## src/rtl/stack_alu_unit.sv

```systemverilog
// stack_alu_unit: register stack with ADD/SUB/AND/NOT/PUSH/POP, one request at a time
// Ports: clk, rst (async, active-high); start/op/din request inputs sampled in IDLE;
//        dout (last popped value), tos (top of stack, 0 when empty), count (valid entries);
//        busy (request executing), done (completion pulse), err (request rejected, with done);
//        zero (result/popped value was zero); full/empty decoded from count.
module stack_alu_unit #(
    parameter int DW    = 8,
    parameter int DEPTH = 8
) (
    input  logic                       clk,
    input  logic                       rst,
    input  logic                       start,
    input  logic [2:0]                 op,
    input  logic [DW-1:0]              din,
    output logic [DW-1:0]              dout,
    output logic [DW-1:0]              tos,
    output logic [$clog2(DEPTH):0]     count,
    output logic                       busy,
    output logic                       done,
    output logic                       err,
    output logic                       zero,
    output logic                       full,
    output logic                       empty
);
    localparam int AW = $clog2(DEPTH);
    localparam int CW = AW + 1;
    localparam logic [2:0] OP_ADD = 3'b000, OP_SUB = 3'b001, OP_AND = 3'b010,
                           OP_NOT = 3'b011, OP_PUSH = 3'b100, OP_POP = 3'b101;

    typedef enum logic {IDLE, EXEC} state_t;
    state_t state, state_n;

    logic [2:0]    op_r;
    logic [DW-1:0] din_r;
    logic [DW-1:0] mem [DEPTH];
    logic [AW-1:0] t_idx, b_idx, w_idx;
    logic [DW-1:0] a, b, res;
    logic [CW-1:0] count_n;
    logic          bad, we;

    // Indices wrap when the stack is too shallow; those cases are always rejected.
    assign t_idx = AW'(count - CW'(1));
    assign b_idx = AW'(count - CW'(2));
    assign a     = mem[b_idx];
    assign b     = mem[t_idx];
    assign full  = count == CW'(DEPTH);
    assign empty = count == '0;
    assign tos   = empty ? '0 : b;
    assign busy  = state == EXEC;
    assign we    = busy && !bad && op_r != OP_POP;

    always_comb begin
        state_n = (state == IDLE) ? (start ? EXEC : IDLE) : IDLE;
    end

    always_comb begin
        res     = '0;
        bad     = 1'b1;
        count_n = count;
        w_idx   = AW'(count);
        case (op_r)
            OP_ADD, OP_SUB, OP_AND: begin
                bad     = count < CW'(2);
                res     = (op_r == OP_ADD) ? a + b : (op_r == OP_SUB) ? a - b : a & b;
                count_n = count - CW'(1);
                w_idx   = b_idx;
            end
            OP_NOT: begin
                bad   = empty;
                res   = ~b;
                w_idx = t_idx;
            end
            OP_PUSH: begin
                bad     = full;
                res     = din_r;
                count_n = count + CW'(1);
            end
            OP_POP: begin
                bad     = empty;
                res     = b;
                count_n = count - CW'(1);
            end
            default: ;
        endcase
    end

    always_ff @(posedge clk or posedge rst) begin
        if (rst) state <= IDLE;
        else     state <= state_n;
    end

    always_ff @(posedge clk or posedge rst) begin
        if (rst) begin
            count <= '0;
            dout  <= '0;
            zero  <= 1'b0;
            done  <= 1'b0;
            err   <= 1'b0;
            op_r  <= '0;
            din_r <= '0;
        end else begin
            done <= busy;
            err  <= busy && bad;
            if (state == IDLE && start) begin
                op_r  <= op;
                din_r <= din;
            end
            if (busy && !bad) begin
                count <= count_n;
                zero  <= res == '0;
                if (op_r == OP_POP) dout <= res;
            end
        end
    end

    always_ff @(posedge clk) begin
        if (we) mem[w_idx] <= res;
    end
endmodule

```

## config.mk

```make
export PLATFORM = ihp-sg13g2
export DESIGN_NAME = stack_alu_unit
export DESIGN_NICKNAME = d
export VERILOG_FILES = /design/src/rtl/stack_alu_unit.sv
export SDC_FILE = /design/constraint.sdc
export NUM_CORES = 1
export LEC_CHECK = 0
export ABC_CLOCK_PERIOD_IN_PS = 2800
export BUFFER_PORTS_ARGS = -buffer_cell sg13g2_buf_2
export CORE_MARGIN = 20
export CORE_UTILIZATION = 63
export CTS_BUF_LIST = sg13g2_buf_2
export CTS_CLUSTER_SIZE = 6
export DETAILED_ROUTE_END_ITERATION = 8
export PLACE_DENSITY = 0.84
export SYNTH_ARGS = -nofsm -noshare
export SYNTH_HDL_FRONTEND = slang
export SYNTH_SLANG_ARGS = --single-unit
```

## constraint.sdc

```tcl
create_clock -name clk -period 2.8 [get_ports clk]
set_clock_uncertainty 0.1 [all_clocks]
set_input_delay 0.14 -clock clk [delete_from_list [all_inputs] [get_ports clk]]
set_output_delay 0.14 -clock clk [all_outputs]
set_load 0.02 [all_outputs]
```

# Word level (Yosys, flattened, before mapping)
# Memories as Yosys holds them, arrays and structs flattened.
# Cells that the tools add are included.
[op_classes]
addsub = 5
mul = 0
div = 0
magnitude_cmp = 1
n_eq_ne = 7
shifts = 0
mux = 11
bitwise = 3
n_reduce_logical = 14
[op_table]
columns = ["operator", "n"]
rows = [
  ["8-bit case mux with 4 select lines", 1],
  ["8-bit two-way mux", 3],
  ["8-bit adder", 1],
  ["8-bit bitwise AND", 1],
  ["8-bit logical NOT", 1],
  ["8-bit NOT", 1],
  ["4-bit case mux with 2 select lines", 1],
  ["8-bit subtractor", 1],
  ["3-bit by 2-bit == test with 1-bit output, second input constant", 2],
  ["3-bit == test, second input constant", 2],
  ["3-bit case mux with 2 select lines", 1],
  ["4-bit by 1-bit adder with 4-bit output, second input constant", 1],
  ["4-bit == test, second input constant", 1],
  ["1-bit logical AND", 4],
  ["4-bit logical NOT", 1],
  ["4-bit by 2-bit < comparator with 1-bit output, second input constant", 1],
  ["1-bit two-way mux", 4],
  ["2-bit AND reduction", 2],
  ["4-bit OR reduction", 1],
  ["4-bit by 1-bit subtractor with 4-bit output, second input constant", 1],
  ["3-bit by 1-bit == test with 1-bit output, second input constant", 1],
  ["3-bit logical NOT", 1],
  ["3-bit != test, second input constant", 1],
  ["1-bit case mux with 3 select lines", 1],
  ["other kinds (6)", 6],
]
[totals]
register_bits = 27
latch_bits = 0
mem_bits_rw = 64
rom_bits = 0
inputBits = 14
word_cells = 50
memories = 1
[mem_list]
columns = ["memory", "depth", "word_bits", "read_ports", "rd_clocked_by_memory_dff", "wr", "line", "source"]
rows = [
  ["mem", 8, 8, 2, 0, 1, "35", "logic [DW-1:0] mem [DEPTH];"],
]

# Longest topological paths before layout
# Gate-level depths: netlist of run 1.
[depth]
ltp_word = 8
mapped_depth = 18

# Worst setup path before layout of run 1
# No wires, ideal clock.
[synth_timing]
path_kind = "register -> register"
from = "register count[0]"
to = "register zero"
setup_time_ns = 0.127
arrival_ns = 2.194
t_required_ns = 2.573
setup_slack_ns = 0.379
path_stages_with_launch = 17
n_path_buf = 5
synth_period_minus_slack_ns = 2.421
path_cell_list = "dfrbpq_1 buf_16 buf_16 mux4_1 a21oi_2 or4_1 buf_2 o21ai_1 o21ai_1 buf_4 o21ai_1 mux2_1 nor4_2 o21ai_1 buf_4 or4_1 o21ai_1"
[synth_between]
elab_chain_cells = 7
[synth_lines]
columns = ["item", "line", "source"]
rows = [
  ["start: declaration", "17", "output logic [$clog2(DEPTH):0] count,"],
  ["start signal: assignment", "109", "count <= count_n;"],
  ["4-bit by 1-bit subtractor with 4-bit output or 3-bit by 2-bit subtractor with 3-bit output (tied branches)", "--", ""],
  ["memory read 8 x 8 bit", "--", ""],
  ["8-bit subtractor or 8-bit bitwise AND (tied branches)", "64", "res = (op_r == OP_ADD) ? a + b : (op_r == OP_SUB) ? a - b : a & b;"],
  ["8-bit two-way mux (2 in a row)", "64", ""],
  ["8-bit case mux with 4 select lines", "61", "case (op_r)"],
  ["8-bit logical NOT", "110", "zero <= res == '0;"],
  ["end signal: assignment", "96", "zero <= 1'b0;"],
  ["end signal: assignment", "110", ""],
  ["end: declaration", "21", "output logic zero,"],
]
# Parallel ways exist; a longest one is shown, timed or not.
# A chain may end at the register's enable or synchronous reset.

# Worst setup path in the final report of run 1
[layout_timing]
from = "register count[0]"
to = "memory mem[0][5]"
[layout_between]
elab_chain_cells = 7
[layout_lines]
columns = ["item", "line"]
rows = [
  ["parallel branches: the longest is 7 deep, another holds memory read 8 x 8 bit", "--"],
  ["end: declaration", "35"],
]
# Several ways; the timed one is not identified.

==> impl_metrics.toml, run 1 <==
[setup_path]
required_ps = 2910
start_kind = "flip-flop"
crit_fanout = 8
critical_path_class = "reg -> reg"
crit_arrival_ps = 2800
worst_setup_path_end_kind = "flip-flop"

[synth]
synth_area_sq_um = 11500
postSynthAreaPerCell_sq_um = 16.9
synthCells = 683
ys_seq_area_share_pct = 38.6
synthFlopType = "dfrbpq_1"
synth.distinct_cells = 41
yosysWarnings = 1
ys_seq_elements = 91

[clock_network]
cts_sinks = 91
clockBufferDepth = 2
root_buffer = "buf_2"
cts_inserted_buffers = 17
cts_tree = "done"
clkSlewWorstSetupHoldPaths_ps = 90
htreeDepth = 4
clock_latency_ps = 350

[global_route]
antenna_found_initial = 0
grt_pass1_wl_um = 39700
grt_overflow = 0
first_global_vias = 5790
track_usage_pct = 11.2
grt_max_degree = 17

[sta]
fmax_mhz = 371
period_minus_slack_ps = 2700
drv_slew = 0
fin_hold_ws_ps = 71.9
setup_viol = 0
final_hold_viol_count = 0
fin_crit_sh_pct = 96.4
fin_ws_ps = 102
tightest_slew_ps = 470
max_slew_margin_pct = 81.3
fanout_violations = 1

[run]
max_cap_violations = 0

[layout]
nNetsFinal = 868
num-fill-cells = 786
utilization_pct = 71.7
area_delta_synth_final_pct = 10.9
drive_gt1_share_pct = 12.5
antennaDiodeCount = 0
final_cell_area_sq_um = 12800

[placement]
place_area_sq_um = 12200
hpwlAfterDp_um = 19600
numPortBuffers = 39
place_congestion = 0.535
place_ws_ps = -85.9

[floorplan]
die_x_um = 175
rows = 35
die_h_um = 175
n_tap_cell = 0
num_io_pins = 40
start_util_pct = 64.7
coreArea_sq_um = 17800
die_area_sq_um = 30800

[run_status]
violations = "fanout limit"
status = "finished, violations left"

[detailed_routing]
routed_wl_um = 25800
drt_iter0_markers = 498
antenna_left = 0
drc_errors = 0
vias = 6057
drt-vias-per-instance = 7.07
first_pass_iters = 6
avgRoutedWirePerCell_um = 30.1

[hold_path]
min-delay-path-class = "in -> async"
## final timing paths
kind | from | to | slack (ps) | depth (start not counted)
worst min-delay path | rst | dout[7] | 70 | 2
worst max-delay path | count[0] | mem[0][5] | 100 | 16
min in group clk | busy | done | 170 | 0
worst max register to register | count[0] | mem[0][5] | 100 | 16
max in group asynchronous | rst | op_r[1] | 1970 | 4
worst min register to register | busy | done | 170 | 0
## placed cells by master, fill, tap and decap left out, drive strengths merged
| cell | netlist | routed |
|---|---|---|
| a21o | 5 | 5 |
| a21oi | 30 | 30 |
| a221oi | 9 | 9 |
| a22oi | 21 | 21 |
| and2 | 20 | 20 |
| and3 | 1 | 1 |
| and4 | 2 | 2 |
| buf | 68 | 162 |
| dfrbpq | 91 | 91 |
| dlygate4sd3 | 0 | 12 |
| inv | 20 | 25 |
| mux2 | 90 | 90 |
| mux4 | 20 | 20 |
| nand2 | 74 | 74 |
| nand2b | 6 | 6 |
| nand3 | 19 | 19 |
| nand3b | 4 | 4 |
| nand4 | 5 | 5 |
| nor2 | 53 | 53 |
| nor2b | 9 | 9 |
| nor3 | 25 | 25 |
| nor4 | 13 | 13 |
| o21ai | 65 | 65 |
| or2 | 8 | 8 |
| or3 | 6 | 6 |
| or4 | 5 | 5 |
| tiehi | 1 | 64 |
| xnor2 | 10 | 10 |
| xor2 | 3 | 3 |
## stage by stage
step | TNS, ps | instances
after floorplan | 0 | 746
after global placement | 0 | 802
after detailed placement | -1120 | 802
after CTS | 0 | 839
after global routing | -6.00 | 857
final | 0 | 857
## per-layer routing
metal	wire, um	track usage (%)	vias to the layer above
Metal5	61	0	-
Metal4	2420	0.824	14
Metal3	10700	16.4	419
Metal2	12700	29.1	2827
Metal1	-	-	2797
## sequential cells by signal, summed over array words and instances, names as in the netlist
| name | flops |
|---|---|
| mem | 64 |
| din_r | 8 |
| dout | 8 |
| count | 4 |
| op_r | 3 |
| busy | 1 |
| done | 1 |
| err | 1 |
| zero | 1 |
## synth_stat cells (all sizes together) (2+ instances only)
library cell / instances / area, sq um
dfrbpq: 91 / 4460
nor4: 13 / 207
xnor2: 10 / 145
buf: 68 / 842
and2: 20 / 181
nor2: 53 / 388
nand4: 5 / 54.4
mux2: 90 / 1630
nand2b: 6 / 54.4
or3: 6 / 76.2
or4: 5 / 72.6
nor3: 25 / 234
inv: 20 / 118
nand2: 74 / 541
nand3: 19 / 172
a21o: 5 / 63.5
o21ai: 65 / 590
and4: 2 / 29.0
or2: 8 / 72.6
nor2b: 9 / 85.3
a22oi: 21 / 228
nand3b: 4 / 50.8
mux4: 20 / 762
a221oi: 9 / 131
a21oi: 30 / 288
xor2: 3 / 43.5
## worst max-delay path: stages, from the launching register on
cell	delay [ps]
dfrbpq_2	240
buf_2	140
buf_8	110
mux4_1	220
mux2_2	210
inv_2	100
and2_1	120
o21ai_1	60
o21ai_1	220
buf_1	130
nor2_1	40
mux2_1	130
a21o_1	120
a221oi_1	230
nor2b_2	100
buf_2	150
o21ai_1	150
## area by class of cell
class	count	area (sq um)	share of cell area, %
sequential	91	4460	34.9
clock buffer	17	154	1.20
clock inverter	5	27.2	0.213
multi-input combinational	503	6140	48.0
tie	64	464	3.63
inverter	20	118	0.921
timing repair buffer	157	1430	11.2
## what timing repair did
| action | 4_1_cts | 5_1_grt |
|---|---|---|
| pin swaps | 4 | 12 |
| setup buffers | 3 | 18 |
| cloned | 0 | 0 |
| resized for setup | 4 | 14 |
| setup endpoints to repair | 21 | 43 |
| endpoints found under the hold margin | 12 | 0 |
| hold buffers | 12 | 0 |
## cells by family (layout without fill, tap and decap cells)
logic type,count (synthesis),count (layout),share of synthesized area (%)
AOI/OAI and AO/OA,130,130,11.3
xor gates and xnor gates,13,13,1.63
buffers and inverters,88,199,8.32
DFF,91,91,38.6
muxes,110,110,20.8
other,1,64,0.0629
and+or+nand+nor,250,250,19.3
Power of run 1 is left out: the tool's default activity adds up to more than one toggle a clock period on the data nets, which glitch-free logic cannot reach.
==> inputs of run 2 (changes only) <==
--- a/config.mk
+++ b/config.mk
@@ -5,14 +5,16 @@
 export SDC_FILE = /design/constraint.sdc
 export NUM_CORES = 1
 export LEC_CHECK = 0
+export ABC_AREA = 1
 export ABC_CLOCK_PERIOD_IN_PS = 2800
 export BUFFER_PORTS_ARGS = -buffer_cell sg13g2_buf_2
 export CORE_MARGIN = 20
-export CORE_UTILIZATION = 63
+export CORE_UTILIZATION = 62
 export CTS_BUF_LIST = sg13g2_buf_2
 export CTS_CLUSTER_SIZE = 6
 export DETAILED_ROUTE_END_ITERATION = 8
-export PLACE_DENSITY = 0.84
+export PLACE_DENSITY = 0.83
+export RECOVER_POWER = 100
 export SYNTH_ARGS = -nofsm -noshare
 export SYNTH_HDL_FRONTEND = slang
 export SYNTH_SLANG_ARGS = --single-unit
==> run 2 against run 1 <==
Effect of this change: the flow still finishes with violations (fanout limit); sequential share of layout area up 3.6 points; critical path depth is 6 higher; core utilization up 0.77 points; first-iteration DRC count down 23%; die area fell by 7.5%; synthesized cell count is 8.9% higher; count of clock-buffer cells in the layout unchanged; worst setup slack improved by 94 ps; via count decreased by 7.1%; largest cell class unchanged.
==> impl_metrics.toml, run 2 <==
[layout]
area_delta_synth_final_pct = 12.9
final_cell_mix = "nand2_1 (148), o21ai_1 (95), dfrbpq_1 (89)"
fin_cells = 911
antennaDiodeCount = 0
top_regs = "mem: 64 flops, din_r: 8 flops, dout: 8 flops"
regMostFlops = "mem"
largest_register_ffs = 64
utilization_pct = 72.5
nNetsFinal = 922
drive_gt1_share_pct = 10.5
layout_commonest_cell = "nand2_1"

[global_route]
grt_pass1_wl_um = 35700
grt_overflow = 0
grt_max_degree = 17
antenna_found_initial = 0
track_usage_pct = 11.0
first_global_vias = 5297

[setup_path]
worst_setup_path_end_kind = "flip-flop"
r2r_end = "zero"
crit_arrival_ps = 2710
critical_path_class = "reg -> reg"
crit_fanout = 7
r2r-start = "count[1]"
required_ps = 2910
start_kind = "flip-flop"
worstSetupStartpoint = "count[1]"
rrSetupSlack_ps = 200
r2r_cells = 22

[detailed_routing]
antenna_left = 0
routed_wl_um = 23000
avgRoutedWirePerCell_um = 25.2
first_pass_iters = 5
drc_errors = 0
metal2Wirelength_um = 11200
drt-vias-per-instance = 6.18
dr_wl_metal3_um = 9580
drt_iter0_markers = 384
wl_metal4_um = 2160
vias = 5627

[floorplan]
rows = 33
die_h_um = 169
die_x_um = 169
die_area_sq_um = 28400
start_util_pct = 64.2
num_io_pins = 40
coreArea_sq_um = 16000
n_tap_cell = 0

[sta]
fanout_violations = 1
tightest_slew_ps = 558
drv_slew = 0
setup_viol = 0
period_minus_slack_ps = 2600
fmax_mhz = 384
max_slew_margin_pct = 77.8
final_hold_viol_count = 0
tns_ps = 0
fin_hold_ws_ps = 108
fin_crit_sh_pct = 93.0

[hold_path]
worstHoldStart = "start"
min-delay-path-class = "in -> reg"
holdPathStages = 3
hold_path_end = "din_r[3]"

[synth]
yosysWarnings = 1
synth_area_sq_um = 10300
yosysTopAreaCellShare_pct = 43.4
yosys-top-cells-count = "nand2_1 (150), o21ai_1 (95), dfrbpq_1 (91)"
postSynthAreaPerCell_sq_um = 13.8
synthFlopType = "dfrbpq_1"
ys_seq_elements = 91
synth.distinct_cells = 29
synth_area_leaders = "dfrbpq_1 (43%), nand2_1 (11%), o21ai_1 (8.4%)"
ys_seq_area_share_pct = 43.4
synth_top_area_cell = "dfrbpq_1"
post-synth-top-count-cell = "nand2_1"
synthCells = 744

[clock_network]
clkSlewWorstSetupHoldPaths_ps = 100
cts_tree = "done"
htreeDepth = 4
root_buffer = "buf_2"
clock_latency_ps = 350
cts_sinks = 91
clockBufferDepth = 2
cts_inserted_buffers = 17

[placement]
place_congestion = 0.522
numPortBuffers = 39
hpwlAfterDp_um = 18100
dp.cells = 874

[run]
max_cap_violations = 0

[run_status]
status = "finished, violations left"
violations = "fanout limit"
## run 2: cell count changes in the layout (fill, tap and decap cells not counted), sizes merged, moves of 8 or more
cell and delta:
inv +59, or2 -8, a22oi -16, nor3 -18
mux4 -20, nand2 +113, a21oi +25, and2 -19
nor2 +13, buf -38, mux2 -62, o21ai +30
nor4 -13, nand3 +22
## run 2: critical path, cell delays in order, from the launching register on
cell and delay, ps:
dfrbpq_2 220, buf_2 110, inv_1 110, buf_2 160
nand2_1 80, nand3_1 50, nand2_1 60, nand2_1 40
nand2_1 130, nor2_1 180, o21ai_1 130, nand2_1 60
nand2_2 70, xnor2_1 80, nand2_1 70, nand3_1 90
nand2_2 120, nor3_1 110, nand3_1 140, nor2_1 100
nor2b_1 130, nand3_1 90, nand2_1 50
## run 2: how the worst max path moves through the flow
stage,depth (start not counted),to
4_1_cts,26,mem[7][7]
3_5_place_dp,26,mem[5][7]
2_1_floorplan,24,dout[7]
3_3_place_gp,26,mem[5][7]
6_report,22,zero
5_1_grt,22,zero
## run 2: per-stage QoR
| step | setup WS [ps] | area [sq um] |
|---|---|---|
| 3_5_place_dp | 58.0 | 11200 |
| 4_1_cts | 14.8 | 11600 |
| 6_report | 195 | 11600 |
| 2_1_floorplan | 540 | 10700 |
| 3_3_place_gp | 131 | 11200 |
| 5_1_grt | -5.24 | 11600 |
## run 2: layout make-up
| type | count | area (sq um) |
|---|---|---|
| clock buffer | 17 | 154 |
| inverter | 79 | 435 |
| fill | 772 | 4400 |
| tie | 64 | 464 |
| clock inverter | 5 | 27.2 |
| sequential | 91 | 4460 |
| timing repair buffer | 119 | 1030 |
| multi-input combinational | 536 | 5020 |
## run 2: routing by layer
| metal | part of all wire, % | global-route usage (%) | up-vias |
|---|---|---|---|
| Metal2 | 49 | 28.5 | 2500 |
| Metal1 | - | - | 2753 |
| Metal3 | 42 | 16.2 | 363 |
| Metal4 | 9.4 | 0.803 | 11 |
| Metal5 | 0.24 | 0 | - |
## run 2: kinds of logic after synthesis
family / Yosys count / synth area share, %
xor+xnor: 22 / 3.11
buf+inv: 116 / 7.71
other cells: 1 / 0.0707
mux: 28 / 4.95
compound gates: 165 / 15.2
flops: 91 / 43.4
simple gates: 321 / 25.5
## run 2: what timing repair did
item | 4_1_cts | 5_1_grt
hold buffers | 12 | 0
resized for setup | 0 | 14
endpoints found under the hold margin | 14 | 0
setup buffers | 0 | 3
setup endpoints to repair | 0 | 35
Power of run 2 is left out for the same reason.
